### src/rtl/uart_rx_fifo.sv
// UART receiver with a show-ahead receive FIFO.
// The RX line is synchronised, then framed by a four-state FSM that samples
// each bit in its middle. Completed frames are pushed as {FERR, PERR, data}.
module uart_rx_fifo #(
    parameter int DEPTH       = 16,
    parameter int K_W         = 19,
    parameter int SYNC_STAGES = 2
) (
    input  logic                   clk,
    input  logic                   rst,
    input  logic                   RX,
    input  logic [K_W-1:0]         k,
    input  logic                   EIGHT,
    input  logic                   PEN,
    input  logic                   OHEL,
    input  logic                   RD,
    input  logic                   CLR,
    output logic [7:0]             DATA_OUT,
    output logic                   PERR,
    output logic                   FERR,
    output logic                   RXRDY,
    output logic                   FULL,
    output logic [$clog2(DEPTH):0] COUNT,
    output logic                   OVF
);
    localparam int AW = $clog2(DEPTH);
    localparam logic [K_W-1:0] K_MIN = K_W'(4);
    localparam logic [K_W-1:0] K_ONE = K_W'(1);

    typedef enum logic [1:0] {IDLE, START, DATA, STOP} state_t;

    logic [SYNC_STAGES-1:0] sync_q, sync_d;
    logic                   rxs;
    state_t                 state_q, state_d;
    logic [K_W-1:0]         cnt_q, cnt_d, kq_q, kq_d, k_eff;
    logic [3:0]             bits_q, bits_d, nbits;
    logic [8:0]             shreg_q, shreg_d;
    logic                   eight_q, eight_d, pen_q, pen_d, ohel_q, ohel_d;
    logic                   push;
    logic [7:0]             rx_data;
    logic                   rx_par, rx_perr;
    logic [9:0]             rx_entry;

    logic [9:0]             mem_q [DEPTH];
    logic [AW-1:0]          wr_ptr_q, wr_ptr_d, rd_ptr_q, rd_ptr_d;
    logic [AW:0]            count_q, count_d;
    logic                   ovf_q, ovf_d;
    logic                   pop, do_push, full, not_empty;
    logic [9:0]             head;

    assign rxs = sync_q[SYNC_STAGES-1];

    // Synchroniser shift, effective bit time and assembly of the frame entry.
    always_comb begin
        sync_d   = {sync_q[SYNC_STAGES-2:0], RX};
        k_eff    = (k < K_MIN) ? K_MIN : k;
        nbits    = 4'd7 + {3'b000, eight_q} + {3'b000, pen_q};
        rx_data  = eight_q ? shreg_q[7:0] : {1'b0, shreg_q[6:0]};
        rx_par   = eight_q ? shreg_q[8] : shreg_q[7];
        rx_perr  = pen_q & (rx_par ^ (^rx_data) ^ ohel_q);
        rx_entry = {~rxs, rx_perr, rx_data};
    end

    // Receive FSM: next state, bit counter, sample capture and push strobe.
    always_comb begin
        state_d = state_q;
        cnt_d   = cnt_q;
        bits_d  = bits_q;
        shreg_d = shreg_q;
        kq_d    = kq_q;
        eight_d = eight_q;
        pen_d   = pen_q;
        ohel_d  = ohel_q;
        push    = 1'b0;
        case (state_q)
            IDLE: begin
                kq_d    = k_eff;
                eight_d = EIGHT;
                pen_d   = PEN;
                ohel_d  = OHEL;
                if (!rxs) begin
                    state_d = START;
                    cnt_d   = k_eff >> 1;
                    bits_d  = 4'd0;
                    shreg_d = 9'd0;
                end
            end
            START: begin
                if (cnt_q == K_ONE) begin
                    if (!rxs) begin
                        state_d = DATA;
                        cnt_d   = kq_q;
                    end else begin
                        state_d = IDLE;
                    end
                end else begin
                    cnt_d = cnt_q - K_ONE;
                end
            end
            DATA: begin
                if (cnt_q == K_ONE) begin
                    shreg_d[bits_q] = rxs;
                    cnt_d           = kq_q;
                    if (bits_q == nbits - 4'd1) begin
                        state_d = STOP;
                    end else begin
                        bits_d = bits_q + 4'd1;
                    end
                end else begin
                    cnt_d = cnt_q - K_ONE;
                end
            end
            STOP: begin
                if (cnt_q == K_ONE) begin
                    push    = 1'b1;
                    state_d = IDLE;
                end else begin
                    cnt_d = cnt_q - K_ONE;
                end
            end
            default: state_d = IDLE;
        endcase
    end

    // Receiver registers; frame-format and data registers need no reset.
    always_ff @(posedge clk) begin
        if (rst) begin
            sync_q  <= '1;
            state_q <= IDLE;
            cnt_q   <= '0;
            bits_q  <= '0;
        end else begin
            sync_q  <= sync_d;
            state_q <= state_d;
            cnt_q   <= cnt_d;
            bits_q  <= bits_d;
        end
        kq_q    <= kq_d;
        shreg_q <= shreg_d;
        eight_q <= eight_d;
        pen_q   <= pen_d;
        ohel_q  <= ohel_d;
    end

    // FIFO control: a push into a full FIFO only succeeds alongside a pop.
    always_comb begin
        not_empty = (count_q != '0);
        full      = (count_q == (AW+1)'(DEPTH));
        pop       = RD & not_empty;
        do_push   = push & (~full | pop);
        wr_ptr_d  = do_push ? wr_ptr_q + AW'(1) : wr_ptr_q;
        rd_ptr_d  = pop ? rd_ptr_q + AW'(1) : rd_ptr_q;
        count_d   = count_q;
        if (do_push && !pop) begin
            count_d = count_q + (AW+1)'(1);
        end else if (!do_push && pop) begin
            count_d = count_q - (AW+1)'(1);
        end
        ovf_d = ovf_q;
        if (push && full && !pop) begin
            ovf_d = 1'b1;
        end else if (CLR) begin
            ovf_d = 1'b0;
        end
        head = mem_q[rd_ptr_q];
    end

    // FIFO pointers, occupancy and sticky overflow flag.
    always_ff @(posedge clk) begin
        if (rst) begin
            wr_ptr_q <= '0;
            rd_ptr_q <= '0;
            count_q  <= '0;
            ovf_q    <= 1'b0;
        end else begin
            wr_ptr_q <= wr_ptr_d;
            rd_ptr_q <= rd_ptr_d;
            count_q  <= count_d;
            ovf_q    <= ovf_d;
        end
    end

    // Entry storage; the slot being popped may be rewritten when full.
    always_ff @(posedge clk) begin
        if (do_push) begin
            mem_q[wr_ptr_q] <= rx_entry;
        end
    end

    assign RXRDY    = not_empty;
    assign FULL     = full;
    assign COUNT    = count_q;
    assign OVF      = ovf_q;
    assign DATA_OUT = not_empty ? head[7:0] : 8'd0;
    assign PERR     = not_empty & head[8];
    assign FERR     = not_empty & head[9];
endmodule

### config.mk
export PLATFORM = ihp-sg13g2
export DESIGN_NAME = uart_rx_fifo
export DESIGN_NICKNAME = d
export VERILOG_FILES = /design/src/rtl/uart_rx_fifo.sv
export SDC_FILE = /design/constraint.sdc
export NUM_CORES = 1
export LEC_CHECK = 0
export BUFFER_PORTS_ARGS = -buffer_cell sg13g2_buf_2
export CORE_MARGIN = 22
export CORE_UTILIZATION = 25
export DETAILED_ROUTE_END_ITERATION = 10
export GPL_TIMING_DRIVEN = 1
export PLACE_DENSITY = 0.35
export SYNTH_ARGS = -nofsm -noshare
export SYNTH_HDL_FRONTEND = slang
export SYNTH_SLANG_ARGS = --single-unit
### constraint.sdc
create_clock -name clk -period 3.55 [get_ports clk]
set_input_delay 0.5325 -clock clk [delete_from_list [all_inputs] [get_ports clk]]
set_output_delay 0.5325 -clock clk [all_outputs]
set_load 0.005 [all_outputs]
# [After elaboration in Yosys (flattened, before gate mapping)]
# Memories as Yosys holds them, arrays and structs flattened. A register that Yosys moved wholly into a read port is not among the register bits.
# Index checks and enable logic that the tools add are counted.
[op_classes] n_addsub=9 n_mul=0 n_div=0 magnitude_cmp=3 eq_ne=14 n_shift=0 muxes=37 bitwise=10 n_reduce_logical=17
[ops] op="$mux W19" count=6
[ops] op="$pmux W19 S4" count=1
[ops] op="$mux W4" count=5
[ops] op="$eq A19 B1 Y1 const B" count=1
[ops] op="$lt A19 B3 Y1 const B" count=1
[ops] op="$sub A19 B1 Y19 const B" count=1
[ops] op="$mux W9" count=2
[ops] op="$pmux W9 S2" count=1
[ops] op="$mux W8" count=2
[ops] op="$ne A2 B2 Y1 const B" count=7
[ops] op="$add A4 B1 Y4 const B" count=3
[ops] op="$mux W2" count=6
[ops] op="$mux W5" count=2
[ops] op="$bwmux W9" count=1
[ops] op="$mux W1" count=8
[ops] op="$pmux W2 S4" count=1
[ops] op="$pmux W4 S2" count=1
[ops] op="$reduce_xor A8 Y1" count=1
[ops] op="$reduce_and A3 Y1" count=2
[ops] op="$reduce_bool A2 Y1" count=3
[ops] op="$add A5 B1 Y5 const B" count=1
[ops] op="$and A1 B1 Y1" count=5
[ops] op="$eq A5 B5 Y1 const B" count=1
[ops] op="$logic_and A1 B1 Y1" count=5
[ops] op="19 further kinds" count=23
[word_totals] register_bits=72 latchBits=0 mem_bits_rw=160 romBits=0 output_inout_bits=18 wordCells=105 mem_count=1
[memory_table] memory="mem_q" words=16 word_bits=10 read_ports=1 rd_clocked_by_memory_dff=1 wr=1 line_no="44" text="logic [9:0] mem_q [DEPTH];"

# [Longest topological paths before layout]
# Gate-level depths: netlist (run 1).
[logic_depth] word_depth=8 depth_mapped=12 mapped_depth_nobuf=6

# [Worst setup path after synthesis (run 1)]
# Ideal clock, no wire load.
[synth_path] path_kind="register -> output" startpoint="reg with a tool-made name" endpoint="out DATA_OUT[0]" arrival_ns=1.146 required_ns=3.017 path_slack_ns=1.872 stages_incl_launch_ff=6 cell_sequence="dfrbpq_1 -> buf_1 -> buf_1 -> mux4_1 -> mux4_1 -> nor2b_1"
[synth_rtl] element="end, declared" line_no="18" text="output logic [7:0] DATA_OUT,"

==> results.toml, run 1 <==
[floorplan]
die_x_um = 340
die_h_um = 340
row_count = 78
start_util_pct = 25.1
core_um2 = 87200
taps = 0
dieArea_um2 = 116000
io_pins = 45

[clock_network]
cts_resized = 0
post-cts-setup-buffers = 0
cts_root_buffer = "buf_16"
cts_made_buffers = 39
path_clk_slew_ns = 0.02
hold_buffers = 0
clock_latency_ns = 0.27
cts_buffer_depth = 3
cts_tree = "built"
htreeDepth = 3
cts_num_sinks = 236

[finish]
post_route_cells_drive_above_1_share_pct = 7.01
fillerInstances = 5791
multiInputGateArea_um2 = 8890
final_cell_mix = "dfrbpq_1, tiehi, o21ai_1, nand2_1, mux2_1"
n_antenna_cell = 0
final_nets = 1409
fin_area_um2 = 25300
final_util_pct = 29.0
seqCellArea_um2 = 11600
syn_to_final_growth_pct = 15.4

[placement]
dpl_cell_area_um2 = 23400
dp_hpwl_mm = 34.4
portBuffers = 44
gp_congestion = 0.470

[worst_setup_path]
path_class = "flop to output pin"
worstPathMaxFanout = 8
cp_cell_sequence = "buf_1, buf_1, mux4_1, mux4_1, nor2b_1, buf_2"
start_kind = "flop"
critical-path-top-delay-family = "buffers and inverters"
crit_buf_inv = 3
critPathSlowestCell = "mux4_1"
required_ns = 3.02
arrival_ns = 2.00
endpoint_kind = "output pin"
max_stage_delay_ns = 0.35

[drt]
wl_metal3_mm = 21.7
avgRoutedWirePerCell_um = 32.5
drcViolationCount = 0
ant_nets = 0
drt_first_pass_iters = 4
drt-metal2-wl_mm = 22.9
drtIter0Drc = 274
detail_route.vias_per_cell = 5.93
wl_mm = 44.9
wl_metal4_um = 280
vias = 8203

[grt]
antenna_found_initial = 0
grt_use_total_pct = 5.14
grt_pass1_vias = 8930
grt.overflow.total = 0
grt_max_degree = 9
grt_pass1_wl_mm = 67.3

[flow_run]
maxCapViolations = 0

[synthesis]
synthCells = 1078
yosys_warnings = 1
postSynthAreaPerCell_um2 = 20.3
yosysUniqueCellTypes = 34
ys_seq_area_share_pct = 52.8
ys_ff_latch = 236
synth_area_um2 = 21900

[timing]
fmax_ghz = 0.394
min_period_ns = 2.54
slew_headroom_pct = 72.0
slew_violations = 0
drv_fanout = 0
setup_viol = 0
setup_tns_ns = 0
rsz0062_at_grt = "false"
hold_violations = 0
worstMarginPinSlew_ns = 0.701
finalCritPeriodShare_pct = 71.4
hold_ws_ns = 0.281
skew_ns = 0.00783

[power]
leakagePower_nw = 3990
peakVddDrop_mv = 24.7
powerDensity_nw_per_um2 = 275

[status]
outcome = "finished clean"

[min_path]
hold_path.class = "flop to flop"
## power by group
part / internal, mW / total [mW] / switching, mW
Combinational: 0.283 / 0.610 / 0.327
Clock: 1.70 / 2.58 / 0.871
Sequential: 3.69 / 3.75 / 0.0616
Total: 5.68 / 6.94 / 1.26
## sequential cells by signal (all words and copies together) (netlist names), named ones only
register	flops
mem_q	160
cnt_q	19
kq_q	19
shreg_q	9
COUNT	5
bits_q	4
rd_ptr_q	4
wr_ptr_q	4
state_q	2
sync_q	2
OVF	1
eight_q	1
ohel_q	1
pen_q	1
## layout make-up
type / count / area share [%]
Clock inverter: 1 / 0.0216
Inverter: 19 / 0.417
Tie cell: 236 / 6.78
Sequential cell: 236 / 45.8
Timing Repair Buffer: 139 / 4.35
Multi-Input combinational cell: 711 / 35.2
Clock buffer: 42 / 7.46
## synthesized netlist by cell type (all sizes together)
master,n,share of area [%]
o21ai,121,5.0
nor2b,28,1.2
mux4,49,8.5
nor4,22,1.2
xor2,11,0.73
xnor2,17,1.1
nand2b,8,0.33
dfrbpq,236,53
tiehi,1,0.033
or3,5,0.29
nand3b,1,0.058
mux2,103,8.5
inv,19,0.48
nor2,64,2.1
a221oi,11,0.73
nand2,116,3.8
and3,1,0.058
nand4,10,0.50
buf,111,6.0
nand3,31,1.3
or2,13,0.54
nor3,22,0.98
a21oi,47,1.9
and2,9,0.37
a22oi,11,0.55
a21o,9,0.52
or4,2,0.13
## through the flow
| stage | instances | power, mW | setup WS, ns |
|---|---|---|---|
| after floorplan | 1313 | 4.24 | 1.87 |
| after global placement | 1341 | 4.40 | 1.23 |
| after detailed placement | 1341 | 4.40 | 1.17 |
| after CTS | 1384 | 7.00 | 0.911 |
| after global routing | 1384 | 7.18 | 0.823 |
| final | 1384 | 6.94 | 1.01 |
## worst register-to-register path: stages (launching register included)
cell      delay, ns
dfrbpq_1       0.21
nor4_2         0.29
nand2_1        0.29
nor4_2         0.33
buf_1          0.25
nand3_1        0.50
buf_1          0.26
nand2_1        0.07
o21ai_1        0.05
## kinds of logic (layout without fill, tap and decap cells)
kind of cell,after synthesis,in the layout,synth area share [%]
and+or+nand+nor,332,332,12.9
AOI/OAI and AO/OA,199,199,8.76
DFF,236,236,52.8
xor gates and xnor gates,28,28,1.86
other,1,236,0.0332
muxes,152,152,17.1
buffers and inverters,130,201,6.53
## worst paths after layout
check                                 start  depth (start not counted)           end  slack, ns
worst max-delay path                   flop                          6   DATA_OUT[7]       1.01
worst max register to register     cnt_q[2]                          8  mem_q[10][7]       1.18
worst min register to register  mem_q[5][6]                          2   mem_q[5][6]       0.28
worst min-delay path            mem_q[5][6]                          2   mem_q[5][6]       0.28
## layer usage
layer	GRT usage, %	part of all wire, %	vias up
Metal5	0	0	-
Metal4	0	0.62	0
Metal3	9.16	48	44
Metal2	11.6	51	3739
Metal1	-	-	4420
No activity file was read; power rests on OpenSTA's default activity.
==> run 2: changes to the inputs <==
clock period = 2.65 ns   (was 3.55 ns; I/O delays follow)
==> run 2 against run 1 <==
Compared with the run above:
- first-iteration DRC count is 2.9% higher
- clock skew is 0.0013 ns lower
- setup slack worse by 0.54 ns
- cell count is 1.4% higher
- routed wire length is 1.4% higher
- sequential cell count stayed put
- hold slack worse by 0.0017 ns
- die area stayed put
- non-clock buffer count is 20 higher
- sequential share of layout area is 0.32 points lower
- combinational power is 36% higher
- largest cell class unchanged
==> results.toml, run 2 (same netlist as run 1, synthesis figures left out) <==
[worst_setup_path]
critPathSlowestCell = "nor4_2"
max_stage_delay_ns = 0.45
path_class = "flop to flop"
worstPathMaxFanout = 7
endpoint_kind = "flop"
start_kind = "flop"
required_ns = 2.80
rrSetupSlack_ns = 0.48
arrival_ns = 2.32
cp_cell_sequence = "nor4_2, nand3_1, nor4_2, buf_1, nand4_1, buf_1, mux2_1"

[power]
peakVddDrop_mv = 3.57
intPower_mw = 7.58
clkPwrFrac_pct = 37.0
leakagePower_nw = 3980
p_switching_mw = 1.70
p_seq_share_pct = 54.1
netSwitchingFraction_pct = 18.3
powerDensity_nw_per_um2 = 365
pwr-share-comb_pct = 8.9

[status]
outcome = "finished clean"

[clock_network]
cts_made_buffers = 39
post-cts-setup-buffers = 0
htreeDepth = 3
cts_num_sinks = 236
cts_resized = 0
clock_latency_ns = 0.27
hold_buffers = 0
cts_buffer_depth = 3
cts_root_buffer = "buf_16"
cts_tree = "built"
path_clk_slew_ns = 0.03

[floorplan]
start_util_pct = 25.1
core_um2 = 87200
io_pins = 45
row_count = 78
die_x_um = 340
taps = 0
die_h_um = 340
dieArea_um2 = 116000

[finish]
syn_to_final_growth_pct = 16.2
n_antenna_cell = 0
largest_reg_flops = 160
fillerInstances = 5755
reg.largest.list = "mem_q (160), cnt_q (19), kq_q (19)"
final_nets = 1429
post_route_cells_drive_above_1_share_pct = 7.63
largest-register = "mem_q"
final_cell_mix = "dfrbpq_1, tiehi, o21ai_1, nand2_1, mux2_1"

[placement]
pre_cts_ws_ns = 0.477
gp_congestion = 0.470
portBuffers = 44
dp_hpwl_mm = 35.1

[timing]
setup_viol = 0
skew_ns = 0.00655
hold_ws_ns = 0.279
worstMarginPinSlew_ns = 0.465
setup_tns_ns = 0
slew_violations = 0
min_period_ns = 2.17
slew_headroom_pct = 81.5
finalCritPeriodShare_pct = 82.0
fmax_ghz = 0.460
fin_ws_ns = 0.476
hold_violations = 0
rsz0062_at_grt = "false"
drv_fanout = 0

[grt]
antenna_found_initial = 0
grt_use_total_pct = 5.19
grt_max_degree = 9
grt_pass1_wl_mm = 68.0
grt.overflow.total = 0
grt_pass1_vias = 8911

[drt]
drcViolationCount = 0
wl_metal4_um = 297
avgRoutedWirePerCell_um = 32.5
detail_route.vias_per_cell = 5.90
drt-metal2-wl_mm = 23.6
wl_metal3_mm = 21.6
drt_first_pass_iters = 4
vias = 8277
wl_mm = 45.6
drtIter0Drc = 282
ant_nets = 0

[flow_run]
maxCapViolations = 0

[min_path]
hold_path.class = "flop to flop"
==> run 2: final cells by class <==
cell class / count / area [um2] / area share (%)
inverter: 19 / 105 / 0.414
clock inverter: 1 / 10.9 / 0.0428
clock buffer: 41 / 1860 / 7.31
multi-input combinational: 711 / 8890 / 34.9
sequential: 236 / 11600 / 45.5
timing repair buffer: 159 / 1290 / 5.08
tie: 236 / 1710 / 6.74
==> run 2: power by group through the flow <==
stage / Sequential (mW) / Combinational (mW) / Clock [mW]
2_1_floorplan: 5.02 / 0.658 / 0
3_3_place_gp: 5.06 / 0.845 / 0
3_5_place_dp: 5.06 / 0.840 / 0
4_1_cts: 5.02 / 0.843 / 3.51
5_1_grt: 5.03 / 0.919 / 3.64
6_report: 5.02 / 0.827 / 3.43
==> run 2: worst max-delay path, delay by kind of cell, from the launching register on <==
| kind | cells | cell delay (ns) |
|---|---|---|
| flip-flops | 1 | 0.23 |
| multiplexers | 1 | 0.16 |
| buffers and inverters | 2 | 0.44 |
| AND/OR/NAND/NOR | 4 | 1.23 |
==> run 2: per-layer routing <==
layer | part of all wire [%] | GRT usage (%) | vias to the layer above
Metal5 | 0.024 | 0 | -
Metal4 | 0.65 | 0 | 2
Metal3 | 47 | 9.05 | 39
Metal2 | 52 | 12.0 | 3770
Metal1 | - | - | 4466
==> run 2: through the flow <==
step	instance area, um2	power [mW]	cells	utilization (%)
final	25400	9.28	1403	29.2
after global routing	25400	9.59	1403	29.2
after CTS	25400	9.37	1403	29.2
after detailed placement	23600	5.90	1361	27.0
after global placement	23600	5.91	1361	27.0
after floorplan	23600	5.68	1313	-
==> run 2: worst paths after layout <==
path | start | to | cells after the start
setup / recovery | cnt_q[9] | mem_q[13][2] | 7
hold / removal | sync_q[0] | sync_q[1] | 1
setup reg to reg | cnt_q[9] | mem_q[13][2] | 7
hold reg to reg | sync_q[0] | sync_q[1] | 1
